===== src/rtl/traffic_pkg.sv =====
// Shared types for the traffic-light phase timer and its seven-segment display path.
// bcd_digit_t is the digit type handed to the decoders.
package traffic_pkg;

    typedef logic [3:0] bcd_digit_t;

    typedef enum logic [1:0] {
        ST_IDLE    = 2'd0,
        ST_RUN     = 2'd1,
        ST_PAUSE   = 2'd2,
        ST_EXPIRED = 2'd3
    } timer_state_t;

    localparam bcd_digit_t BCD_MAX = 4'd9;

    // Non-BCD codes are forced to 9 so the decoders never see A-F.
    function automatic bcd_digit_t bcd_clamp(input bcd_digit_t d);
        return (d > BCD_MAX) ? BCD_MAX : d;
    endfunction

endpackage


===== src/rtl/phase_countdown_timer_bcd_digit_down.sv =====
// Single BCD digit down-counter with borrow chaining and clamp-on-load.
// q_next is exported so the parent can look one edge ahead.
module bcd_digit_down
    import traffic_pkg::*;
(
    input  logic       clk,
    input  logic       rst_n,
    input  logic       load,
    input  logic [3:0] load_val,
    input  logic       borrow_in,
    output logic [3:0] q,
    output logic [3:0] q_next,
    output logic       borrow_out
);

    always_comb begin
        q_next = q;
        if (load) begin
            q_next = bcd_clamp(load_val);
        end else if (borrow_in) begin
            q_next = (q == 4'd0) ? BCD_MAX : (q - 4'd1);
        end
    end

    assign borrow_out = borrow_in && (q == 4'd0);

    always_ff @(posedge clk or negedge rst_n) begin
        if (!rst_n) begin
            q <= 4'd0;
        end else begin
            q <= q_next;
        end
    end

endmodule


===== src/rtl/phase_countdown_timer.sv =====
// Two-digit BCD countdown for the current traffic-light phase, with load/start/pause
// control and a one-cycle expired pulse. Optional macro: COUNTDOWN_LEADING_BLANK_EN.
module phase_countdown_timer
    import traffic_pkg::*;
#(
    parameter int PRESCALE = 50000000,
    parameter int PS_W     = 26
) (
    input  logic       clk,
    input  logic       rst_n,
    input  logic       load,
    input  logic [3:0] load_tens,
    input  logic [3:0] load_ones,
    input  logic       start,
    input  logic       pause,
    output logic [3:0] tens,
    output logic [3:0] ones,
    output logic       running,
    output logic       expired,
    output logic       tens_blank
);

    localparam logic [PS_W-1:0] PS_LAST = PS_W'(PRESCALE - 1);

    timer_state_t    state, state_next;
    logic [PS_W-1:0] ps, ps_next;
    logic            tick;
    logic            expire_next;
    logic            ones_borrow;
    logic            tens_borrow_unused;
    logic [3:0]      ones_next, tens_next;

    // A tick only happens on a plain RUN cycle; load and pause both take precedence.
    always_comb begin
        tick = (state == ST_RUN) && !load && !pause && (ps == PS_LAST);
    end

    bcd_digit_down u_ones (
        .clk        (clk),
        .rst_n      (rst_n),
        .load       (load),
        .load_val   (load_ones),
        .borrow_in  (tick),
        .q          (ones),
        .q_next     (ones_next),
        .borrow_out (ones_borrow)
    );

    bcd_digit_down u_tens (
        .clk        (clk),
        .rst_n      (rst_n),
        .load       (load),
        .load_val   (load_tens),
        .borrow_in  (ones_borrow),
        .q          (tens),
        .q_next     (tens_next),
        .borrow_out (tens_borrow_unused)
    );

    always_comb begin
        state_next  = state;
        ps_next     = ps;
        expire_next = 1'b0;
        if (load) begin
            state_next = ST_IDLE;
            ps_next    = '0;
        end else begin
            case (state)
                ST_IDLE: begin
                    if (start) begin
                        ps_next = '0;
                        if (tens == 4'd0 && ones == 4'd0) begin
                            state_next  = ST_EXPIRED;
                            expire_next = 1'b1;
                        end else begin
                            state_next = ST_RUN;
                        end
                    end
                end
                ST_RUN: begin
                    if (pause) begin
                        state_next = ST_PAUSE;
                    end else if (tick) begin
                        ps_next = '0;
                        // Expire on the same edge that writes 00.
                        if (tens_next == 4'd0 && ones_next == 4'd0) begin
                            state_next  = ST_EXPIRED;
                            expire_next = 1'b1;
                        end
                    end else begin
                        ps_next = ps + PS_W'(1);
                    end
                end
                ST_PAUSE: begin
                    if (start) begin
                        state_next = ST_RUN;
                    end
                end
                ST_EXPIRED: begin
                    state_next = ST_EXPIRED;
                end
                default: begin
                    state_next = ST_IDLE;
                    ps_next    = '0;
                end
            endcase
        end
    end

    always_ff @(posedge clk or negedge rst_n) begin
        if (!rst_n) begin
            state   <= ST_IDLE;
            ps      <= '0;
            running <= 1'b0;
            expired <= 1'b0;
        end else begin
            state   <= state_next;
            ps      <= ps_next;
            running <= (state_next == ST_RUN);
            expired <= expire_next;
        end
    end

`ifdef COUNTDOWN_LEADING_BLANK_EN
    always_ff @(posedge clk or negedge rst_n) begin
        if (!rst_n) begin
            tens_blank <= 1'b0;
        end else begin
            tens_blank <= (tens_next == 4'd0);
        end
    end
`else
    assign tens_blank = 1'b0;
`endif

endmodule

===== config.mk =====
export PLATFORM = ihp-sg13g2
export DESIGN_NAME = phase_countdown_timer
export DESIGN_NICKNAME = d
export VERILOG_FILES = /design/src/rtl/traffic_pkg.sv /design/src/rtl/phase_countdown_timer_bcd_digit_down.sv /design/src/rtl/phase_countdown_timer.sv
export SDC_FILE = /design/constraint.sdc
export NUM_CORES = 1
export LEC_CHECK = 0
export ABC_AREA = 0
export BUFFER_PORTS_ARGS = -buffer_cell sg13g2_buf_2
export CAP_MARGIN = 0
export CORE_MARGIN = 17
export CORE_UTILIZATION = 48
export CTS_CLUSTER_DIAMETER = 200
export DETAILED_ROUTE_END_ITERATION = 8
export MAX_ROUTING_LAYER = Metal4
export PLACE_DENSITY = 0.68
export RECOVER_POWER = 25
export SETUP_SLACK_MARGIN = 0.1
export SYNTH_ARGS = -nofsm -noshare
export SYNTH_HDL_FRONTEND = slang
export SYNTH_SLANG_ARGS = --single-unit

===== constraint.sdc =====
create_clock -name clk -period 3 [get_ports clk]
set_input_delay 0.6 -clock clk [delete_from_list [all_inputs] [get_ports clk]]
set_output_delay 0.6 -clock clk [all_outputs]
set_load 0.005 [all_outputs]

==> results.cfg, run 1 <==
[status]
outcome = finished, final reports clean

[power]
p_per_area_nw_per_um2 = 223
power_leakage_nw = 258
peakVddDrop_v = 0.00128

[die]
fp-row-count = 24
coreArea_sq_um = 8450
initial_utilization = 0.497
dieWidth_um = 128
taps = 0
die_area_sq_um = 16300
die_y_um = 128
ios = 24

[drt]
viasPerCell = 6.58
wl_metal2_um = 3940
wire_per_inst_um = 23.2
totalWireLength_um = 7560
via_count = 2144
drc = 0
ant_nets = 0
drt_iter0_markers = 179
drtPass1Iterations = 4
wl_metal3_um = 3310
dr_wl_metal4_um = 310

[timing]
final_max_slew_viol_count = 0
finalHoldViolations = 0
fin_tns_setup_ns = 0
drv_fanout = 0
fmax_ghz = 0.543
rsz0062_at_grt = no
clock_skew_ns = 0.00625
fin_crit_sh = 0.614
finalCriticalPeriod_ns = 1.84
relSlewSlack = 0.849
worst_pin_slew_ns = 0.378
setup_ws_ns = 1.16
setup_viol = 0

[cts]
clkTransAtPathRegs_ns = 0.04
post_cts_resized = 0
h-tree-depth = 3
cts_buffers = 9
cts_sinks = 38
cts_hold_repair.buffers = 0
cts_max_path_buffers = 2
cts_tree = built
cts_setup_buffers = 0
clk-insertion-delay-late_ns = 0.23
ctsRootBufferMaster = buf_4

[yosys]
syn_nets = 302
yosysTopAreaCell = dfrbpq_1
synth_area_sq_um = 4200
yosysSeqAreaShare = 0.444
ys_top_cells_by_area = dfrbpq_1, o21ai_1, nor2_1
synthCells = 289
synthDistinctLibCells = 29
synth_warnings = 1
netlist.area_leader.share = 0.444
ys_ff_latch = 38
synth-main-ff-cell = dfrbpq_1
synth_common_cells = o21ai_1, dfrbpq_1, nor2_1
yosysMostFrequentCell = o21ai_1
syn_avg_cell_area_sq_um = 14.5

[final_layout]
syn_to_final_growth_pct = 8.47
n_antenna_cell = 0
nets = 339
drive_gt1_frac = 0.110
utilization = 0.539
fill_cells = 493
layout.area.seq_sq_um = 1860
multi_input_area_sq_um = 2140
fin_cells = 326

[place]
finalWeightedCongestion = 0.552
dp_hpwl_um = 5570
numPortBuffers = 22
dp_cells = 315
dpl_worst_slack_ns = 0.929

[job]
drv_cap = 0

[grt]
first_global_vias = 2149
grt_use_total = 0.0959
grt_overflow = 0
grt_max_degree = 9
antenna_found_initial = 0
grt_first_pass_wirelength_um = 12800

[critical_path]
worstSetupEndpointType = flop
cp_max_fo = 6
worst-r2r-setup-slack_ns = 1.25
crit_required_ns = 3.12
cp_slowest_cell = nand3_1
critPathKind = primary input to flop
critPathArrivalTime_ns = 1.96
cp-start-kind = primary input
critPathMaxStageDelay_ns = 0.24
path_cells = buf_2, nor2_1, nand3_1, nor4_2, buf_1, nor2b_1, mux2_1, o21ai_1, inv_1

[min_path]
min_path_type = flop to flop
cell type report:
type	instances	area share
Multi-Input combinational cell	221	0.470
Sequential cell	38	0.409
Inverter	18	0.0215
Clock inverter	2	0.00239
Timing Repair Buffer	37	0.0674
Clock buffer	9	0.0287
Tie cell	1	0.00159
worst paths after layout:
| path | depth (start not counted) | endpoint | from |
|---|---|---|---|
| min in group asynchronous | 1 | ps[11] | rst_n |
| hold reg to reg | 1 | ps[12] | ps[12] |
| max in group asynchronous | 4 | state[1] | rst_n |
| hold / removal | 1 | ps[12] | ps[12] |
| setup / recovery | 9 | u_tens.q[2] | pause |
| setup reg to reg | 7 | ps[25] | ps[2] |
per-layer routing:
| metal | GRT usage | vias to the layer above | share of wire |
|---|---|---|---|
| Metal5 | - | - | 0 |
| Metal3 | 0.102 | 57 | 0.44 |
| Metal1 | - | 1120 | - |
| Metal2 | 0.183 | 967 | 0.52 |
| Metal4 | 0.000587 | 0 | 0.041 |
critical path, delay by kind of cell:
kind | cells | cell delay [ns]
compound gates | 1 | 0.09
buf+inv | 3 | 0.29
mux | 1 | 0.18
simple gates | 4 | 0.79
where the power goes:
group | switching (W) | internal (W)
combinational | 0.0000448 | 0.0000316
sequential | 0.0000112 | 0.000697
clock | 0.000118 | 0.000112
total | 0.000174 | 0.000840
registers in the layout, indices dropped and copies added, names as in the netlist:
signal	flops
ps	26
u_ones.q	4
u_tens.q	4
state	2
expired	1
running	1
cell families after synthesis:
logic type | share of synthesized area
AND/OR/NAND/NOR | 0.303
AO/OA/AOI/OAI | 0.178
flip-flops | 0.444
buffers and inverters | 0.0454
multiplexers | 0.0216
XOR/XNOR | 0.00692
other | 0.00173
placed cells by master, fill, tap and decap left out, drive strengths merged:
| cell | Yosys | final |
|---|---|---|
| o21ai | 56 | 56 |
| buf | 11 | 46 |
| dfrbpq | 38 | 38 |
| nor2 | 32 | 32 |
| nand2 | 26 | 26 |
| inv | 18 | 20 |
| a21oi | 20 | 20 |
| nand4 | 12 | 12 |
| nand3 | 11 | 11 |
| nor2b | 9 | 9 |
| and2 | 7 | 7 |
| nor4 | 7 | 7 |
| nand2b | 6 | 6 |
| and4 | 5 | 5 |
| and3 | 5 | 5 |
| mux2 | 5 | 5 |
| nand3b | 4 | 4 |
| a22oi | 3 | 3 |
| or4 | 3 | 3 |
| nor3 | 3 | 3 |
| xnor2 | 2 | 2 |
| or3 | 2 | 2 |
| a21o | 2 | 2 |
| or2 | 1 | 1 |
| tielo | 1 | 1 |
metrics by stage:
step                      total power (W)  area [sq um]  hold slack [ns]
after floorplan                  0.000757          4200            0.280
after global placement           0.000792          4410            0.305
after detailed placement         0.000793          4410            0.308
after CTS                         0.00102          4550            0.322
after global routing              0.00106          4550            0.340
final                             0.00101          4550            0.324
Power figures use the tool's default switching activity.
==> run 2: changes to the inputs <==
--- a/config.mk
+++ b/config.mk
@@ -5,7 +5,7 @@
 export SDC_FILE = /design/constraint.sdc
 export NUM_CORES = 1
 export LEC_CHECK = 0
-export ABC_AREA = 0
+export ABC_AREA = 1
 export BUFFER_PORTS_ARGS = -buffer_cell sg13g2_buf_2
 export CAP_MARGIN = 0
 export CORE_MARGIN = 17
==> constraint.sdc (replaced) <==
create_clock -name clk -period 1.7 [get_ports clk]
set_input_delay 0.34 -clock clk [delete_from_list [all_inputs] [get_ports clk]]
set_output_delay 0.34 -clock clk [all_outputs]
set_load 0.005 [all_outputs]
==> results.cfg, run 2 <==
[status]
outcome = complete, but fails checks
violations = setup timing

[timing]
hold-worst-slack_ns = 0.307
worst_pin_slew_ns = 0.234
setup_viol = 1
relSlewSlack = 0.907
clock_skew_ns = 0.00435
finalHoldViolations = 0
drv_fanout = 0
finalCriticalPeriod_ns = 1.71
fin_tns_setup_ns = -0.00663
final_max_slew_viol_count = 0
fin_crit_sh = 1.00
rsz0062_at_grt = yes
setup_ws_ns = -0.00663
fmax_ghz = 0.586

[yosys]
synthCells = 311
syn_nets = 324
yosysMostFrequentCell = nand2_1
synth_common_cells = nand2_1, inv_1, nor2_1
netlist.area_leader.share = 0.456
yosysSeqAreaShare = 0.456
synth-main-ff-cell = dfrbpq_1
ys_top_cells_by_area = dfrbpq_1, nand2_1, nor2_1
syn_avg_cell_area_sq_um = 13.1
ys_ff_latch = 38
synthDistinctLibCells = 27
yosysTopAreaCell = dfrbpq_1
synth_warnings = 1
synth_area_sq_um = 4080

[die]
initial_utilization = 0.512
die_area_sq_um = 15900
die_y_um = 126
ios = 24
coreArea_sq_um = 7970
taps = 0
dieWidth_um = 126
fp-row-count = 23

[critical_path]
worst-r2r-setup-slack_ns = -0.007
r2r_start = ps[6]
critPathArrivalTime_ns = 1.82
rr_endpoint = ps[25]
r2r_cells = 13
worstSetupEndpointType = flop
crit_required_ns = 1.81
cp-startpoint = ps[6]
cp_max_fo = 5
cp-start-kind = flop
critPathKind = flop to flop

[grt]
antenna_found_initial = 0
grt_overflow = 0
first_global_vias = 2390
grt_use_total = 0.105
grt_max_degree = 9
grt_first_pass_wirelength_um = 13500

[cts]
cts_hold_repair.buffers = 0
clkTransAtPathRegs_ns = 0.04
cts_tree = built
cts_sinks = 38
clk-insertion-delay-late_ns = 0.23
ctsRootBufferMaster = buf_4
h-tree-depth = 3
cts_buffers = 9
cts_max_path_buffers = 2

[min_path]
hold_start = ps[5]
hold_end = ps[5]
whs_path_depth = 2
min_path_type = flop to flop

[place]
numPortBuffers = 22
dp_hpwl_um = 6240
finalWeightedCongestion = 0.651
place_area_sq_um = 4660

[final_layout]
nets = 440
largest_register_ffs = 26
n_antenna_cell = 0
stdcell_area_sq_um = 5230
drive_gt1_frac = 0.251
regMostFlops = ps
final_common_cell = buf_1
top_regs = ps: 26 flops, u_ones.q: 4 flops, u_tens.q: 4 flops
layout_common_cells = buf_1, nand2_1, inv_1
utilization = 0.656
syn_to_final_growth_pct = 28.1

[power]
peakVddDrop_v = 0.00330
power_leakage_nw = 188
finalPower_w = 0.00185
p_per_area_nw_per_um2 = 353

[drt]
totalWireLength_um = 8520
wire_per_inst_um = 19.9
via_count = 2428
ant_nets = 0
drc = 0
drtPass1Iterations = 4
viasPerCell = 5.69
drt_iter0_markers = 127

[job]
drv_cap = 0
==> run 2: how the worst max path moves through the flow <==
stage,endpoint,slack (ns),cells after the start
after floorplan,running,0.05,17
after global placement,running,-0.14,19
after detailed placement,state[1],-0.17,18
after CTS,state[1],0.07,17
after global routing,ps[25],-0.16,14
final,ps[25],-0.007,13
==> run 2: stage by stage <==
step	setup slack (ns)	instances
2_1_floorplan	0.0493	311
6_report	-0.00663	427
4_1_cts	0.0736	400
5_1_grt	-0.156	427
3_3_place_gp	-0.142	383
3_5_place_dp	-0.165	383
==> run 2: logic make-up (layout without fill, tap and decap cells) <==
group	after synthesis	after routing	synth area share
AOI/OAI and AO/OA	39	39	0.0902
xor gates and xnor gates	1	1	0.00356
buffers and inverters	51	167	0.0720
DFF	38	38	0.456
other	1	1	0.00178
and+or+nand+nor	181	181	0.376
==> run 2: timing repair <==
| action | CTS | global route |
|---|---|---|
| pin swaps | 5 | 17 |
| setup buffers | 6 | 27 |
| endpoints found under the setup margin | 6 | 11 |
| gates resized for setup | 10 | 49 |
==> run 2: final cells by class <==
class | instances | area (sq um)
flip-flops and latches | 38 | 1890
tie cells | 1 | 7.26
fillers | 445 | 2740
clock buffers | 9 | 131
inverters | 48 | 278
clock inverters | 2 | 10.9
multi-input cells | 221 | 2070
repair buffers | 108 | 840
==> run 2: critical path, stage by stage, from the launching register on <==
cell      delay (ns)
dfrbpq_2        0.19
nand3_1         0.08
nand2b_2        0.16
buf_2           0.11
nor3_2          0.08
nand4_1         0.17
nor3_2          0.10
nand3_1         0.13
nor3_2          0.18
nand2_2         0.09
nor2_2          0.11
nand2_2         0.07
nor2_2          0.07
nor3_2          0.04
==> run 2: per-layer routing <==
metal   GRT usage  vias to the layer above  wire length (um)
Metal5          -                        -                 0
Metal4   0.000895                        0               297
Metal3      0.120                       59              3700
Metal2      0.188                     1094              4520
Metal1          -                     1275                 -
==> run 2: report_power, final <==
| group | switching, W | total, W | internal [W] |
|---|---|---|---|
| combinational | 0.000101 | 0.000164 | 0.0000632 |
| sequential | 0.0000231 | 0.00128 | 0.00125 |
| clock | 0.000206 | 0.000404 | 0.000197 |
| total | 0.000331 | 0.00185 | 0.00151 |
==> run 3: changes to the inputs <==
--- a/config.mk
+++ b/config.mk
@@ -8,12 +8,14 @@
 export ABC_AREA = 1
 export BUFFER_PORTS_ARGS = -buffer_cell sg13g2_buf_2
 export CAP_MARGIN = 0
+export CORE_ASPECT_RATIO = 1.2
 export CORE_MARGIN = 17
 export CORE_UTILIZATION = 48
 export CTS_CLUSTER_DIAMETER = 200
 export DETAILED_ROUTE_END_ITERATION = 8
+export HOLD_SLACK_MARGIN = 0.1
 export MAX_ROUTING_LAYER = Metal4
-export PLACE_DENSITY = 0.68
+export PLACE_DENSITY = 0.65
 export RECOVER_POWER = 25
 export SETUP_SLACK_MARGIN = 0.1
 export SYNTH_ARGS = -nofsm -noshare
==> results.cfg, run 3 (synthesis gave the netlist of run 2 again) <==
[timing]
finalCriticalPeriod_ns = 1.72
worst_pin_slew_ns = 0.311
drv_fanout = 0
clock_skew_ns = 0.00530
relSlewSlack = 0.876
fin_tns_setup_ns = -0.0392
setup_ws_ns = -0.0174
finalHoldViolations = 0
setup_viol = 3
rsz0062_at_grt = yes
final_max_slew_viol_count = 0
fin_crit_sh = 1.01
fmax_ghz = 0.582

[drt]
via_count = 2513
drtPass1Iterations = 4
totalWireLength_um = 8730
ant_nets = 0
wire_per_inst_um = 19.6
wl_metal2_um = 4780
dr_wl_metal4_um = 512
wl_metal3_um = 3430
drc = 0
viasPerCell = 5.65
drt_iter0_markers = 226

[cts]
clk-insertion-delay-late_ns = 0.23
h-tree-depth = 3
cts_tree = built
cts_buffers = 9
cts_max_path_buffers = 2
cts_hold_repair.buffers = 0
clkTransAtPathRegs_ns = 0.04
ctsRootBufferMaster = buf_4
cts_sinks = 38

[critical_path]
cp_max_fo = 3
r2r_cells = 21
cp-start-kind = flop
critPathArrivalTime_ns = 1.82
critPathKind = flop to flop
rr_endpoint = ps[6]
worst-r2r-setup-slack_ns = -0.02
cpMostUsedCell = buf_1
worstSetupEndpointType = flop
r2r_start = ps[1]
critPathMaxStageDelay_ns = 0.20
crit_required_ns = 1.80
path_cells = nand2_2, nor2_2, buf_1, buf_1, buf_1, buf_1, buf_1, buf_1, buf_1, buf_1, buf_1, buf_1, buf_1, buf_2, buf_8, buf_8, inv_8, nor2_2, and3_1, nor2_1, nor3_1
cp_slowest_cell = dfrbpq_2

[place]
dp_hpwl_um = 6480
numPortBuffers = 22
finalWeightedCongestion = 0.611
dp_cells = 398

[grt]
grt_first_pass_wirelength_um = 13900
grt_max_degree = 9
first_global_vias = 2410
antenna_found_initial = 0
grt_overflow = 0
grt_use_total = 0.110

[die]
dieWidth_um = 118
initial_utilization = 0.497
coreArea_sq_um = 8210
die_area_sq_um = 16000
fp-row-count = 26
taps = 0
ios = 24
die_y_um = 135

[final_layout]
top_regs = ps: 26 flops, u_ones.q: 4 flops, u_tens.q: 4 flops
fin_cells = 445
n_antenna_cell = 0
largest_register_ffs = 26
regMostFlops = ps
syn_to_final_growth_pct = 31.1
final_common_cell = buf_1
drive_gt1_frac = 0.193
nets = 458
layout_common_cells = buf_1, nand2_1, inv_1

[job]
drv_cap = 0

[min_path]
hold_end = ps[25]
min_path_type = flop to flop
whs_path_depth = 2
hold_start = ps[25]

[power]
peakVddDrop_v = 0.00345
p_per_area_nw_per_um2 = 345
power_leakage_nw = 200
finalPower_w = 0.00185

[status]
violations = setup timing
outcome = complete, but fails checks
-- run 3: cell types whose count changed in the layout (fill, tap and decap cells not counted), moves of 2 or more --
cell,delta
buf_1,+14
nand2_1,+6
dfrbpq_1,+12
nand2_2,-6
buf_2,+2
inv_2,-6
buf_8,+3
inv_1,+5
dfrbpq_2,-12
-- run 3: timing repair --
| action | in CTS | in global routing |
|---|---|---|
| setup endpoints to repair | 8 | 15 |
| pin swaps | 12 | 26 |
| gates cloned | 0 | 0 |
| setup buffers | 23 | 13 |
| resized for setup | 9 | 33 |
-- run 3: report_power, final --
part / total (W) / internal (W) / switching, W
clock: 0.000396 / 0.000197 / 0.000199
sequential: 0.00127 / 0.00125 / 0.0000214
combinational: 0.000179 / 0.0000707 / 0.000108
-- run 3: layout make-up --
cell class                      instances  area (sq um)
Clock buffer                            9           131
Clock inverter                          2          10.9
Fill cell                             466          2860
Inverter                               48           279
Multi-Input combinational cell        221          2040
Sequential cell                        38          1870
Tie cell                                1          7.26
Timing Repair Buffer                  126          1020
-- run 3: per-layer routing --
| layer | vias to the layer above | track usage | part of all wire |
|---|---|---|---|
| Metal1 | 1320 | - | - |
| Metal2 | 1121 | 0.219 | 0.55 |
| Metal3 | 72 | 0.108 | 0.39 |
| Metal4 | 0 | 0.00364 | 0.059 |
| Metal5 | - | - | 0 |
-- run 3: per-stage QoR --
step	util	cell area, sq um	setup slack, ns	hold WS [ns]
global placement	0.581	4770	-0.0792	0.282
detailed placement	0.581	4770	-0.0965	0.292
finish	0.652	5350	-0.0174	0.311
floorplan	-	4130	0.0493	0.267
global route	0.652	5350	-0.141	0.304
CTS	0.624	5130	0.0228	0.302
-- run 3: worst max path at each step --
stage / startpoint / endpoint / slack [ns] / cells past startpoint
finish: ps[1] / ps[6] / -0.02 / 21
global route: ps[1] / ps[6] / -0.14 / 21
CTS: ps[4] / ps[23] / 0.02 / 12
detailed placement: pause / running / -0.1 / 19
global placement: pause / running / -0.08 / 19
floorplan: load / running / 0.05 / 17
-- run 3: worst max-delay path, delay by kind of cell (launching register included) --
family | cells | cell delay, ns
flip-flops | 1 | 0.20
buffers and inverters | 15 | 0.95
AND/OR/NAND/NOR | 6 | 0.44
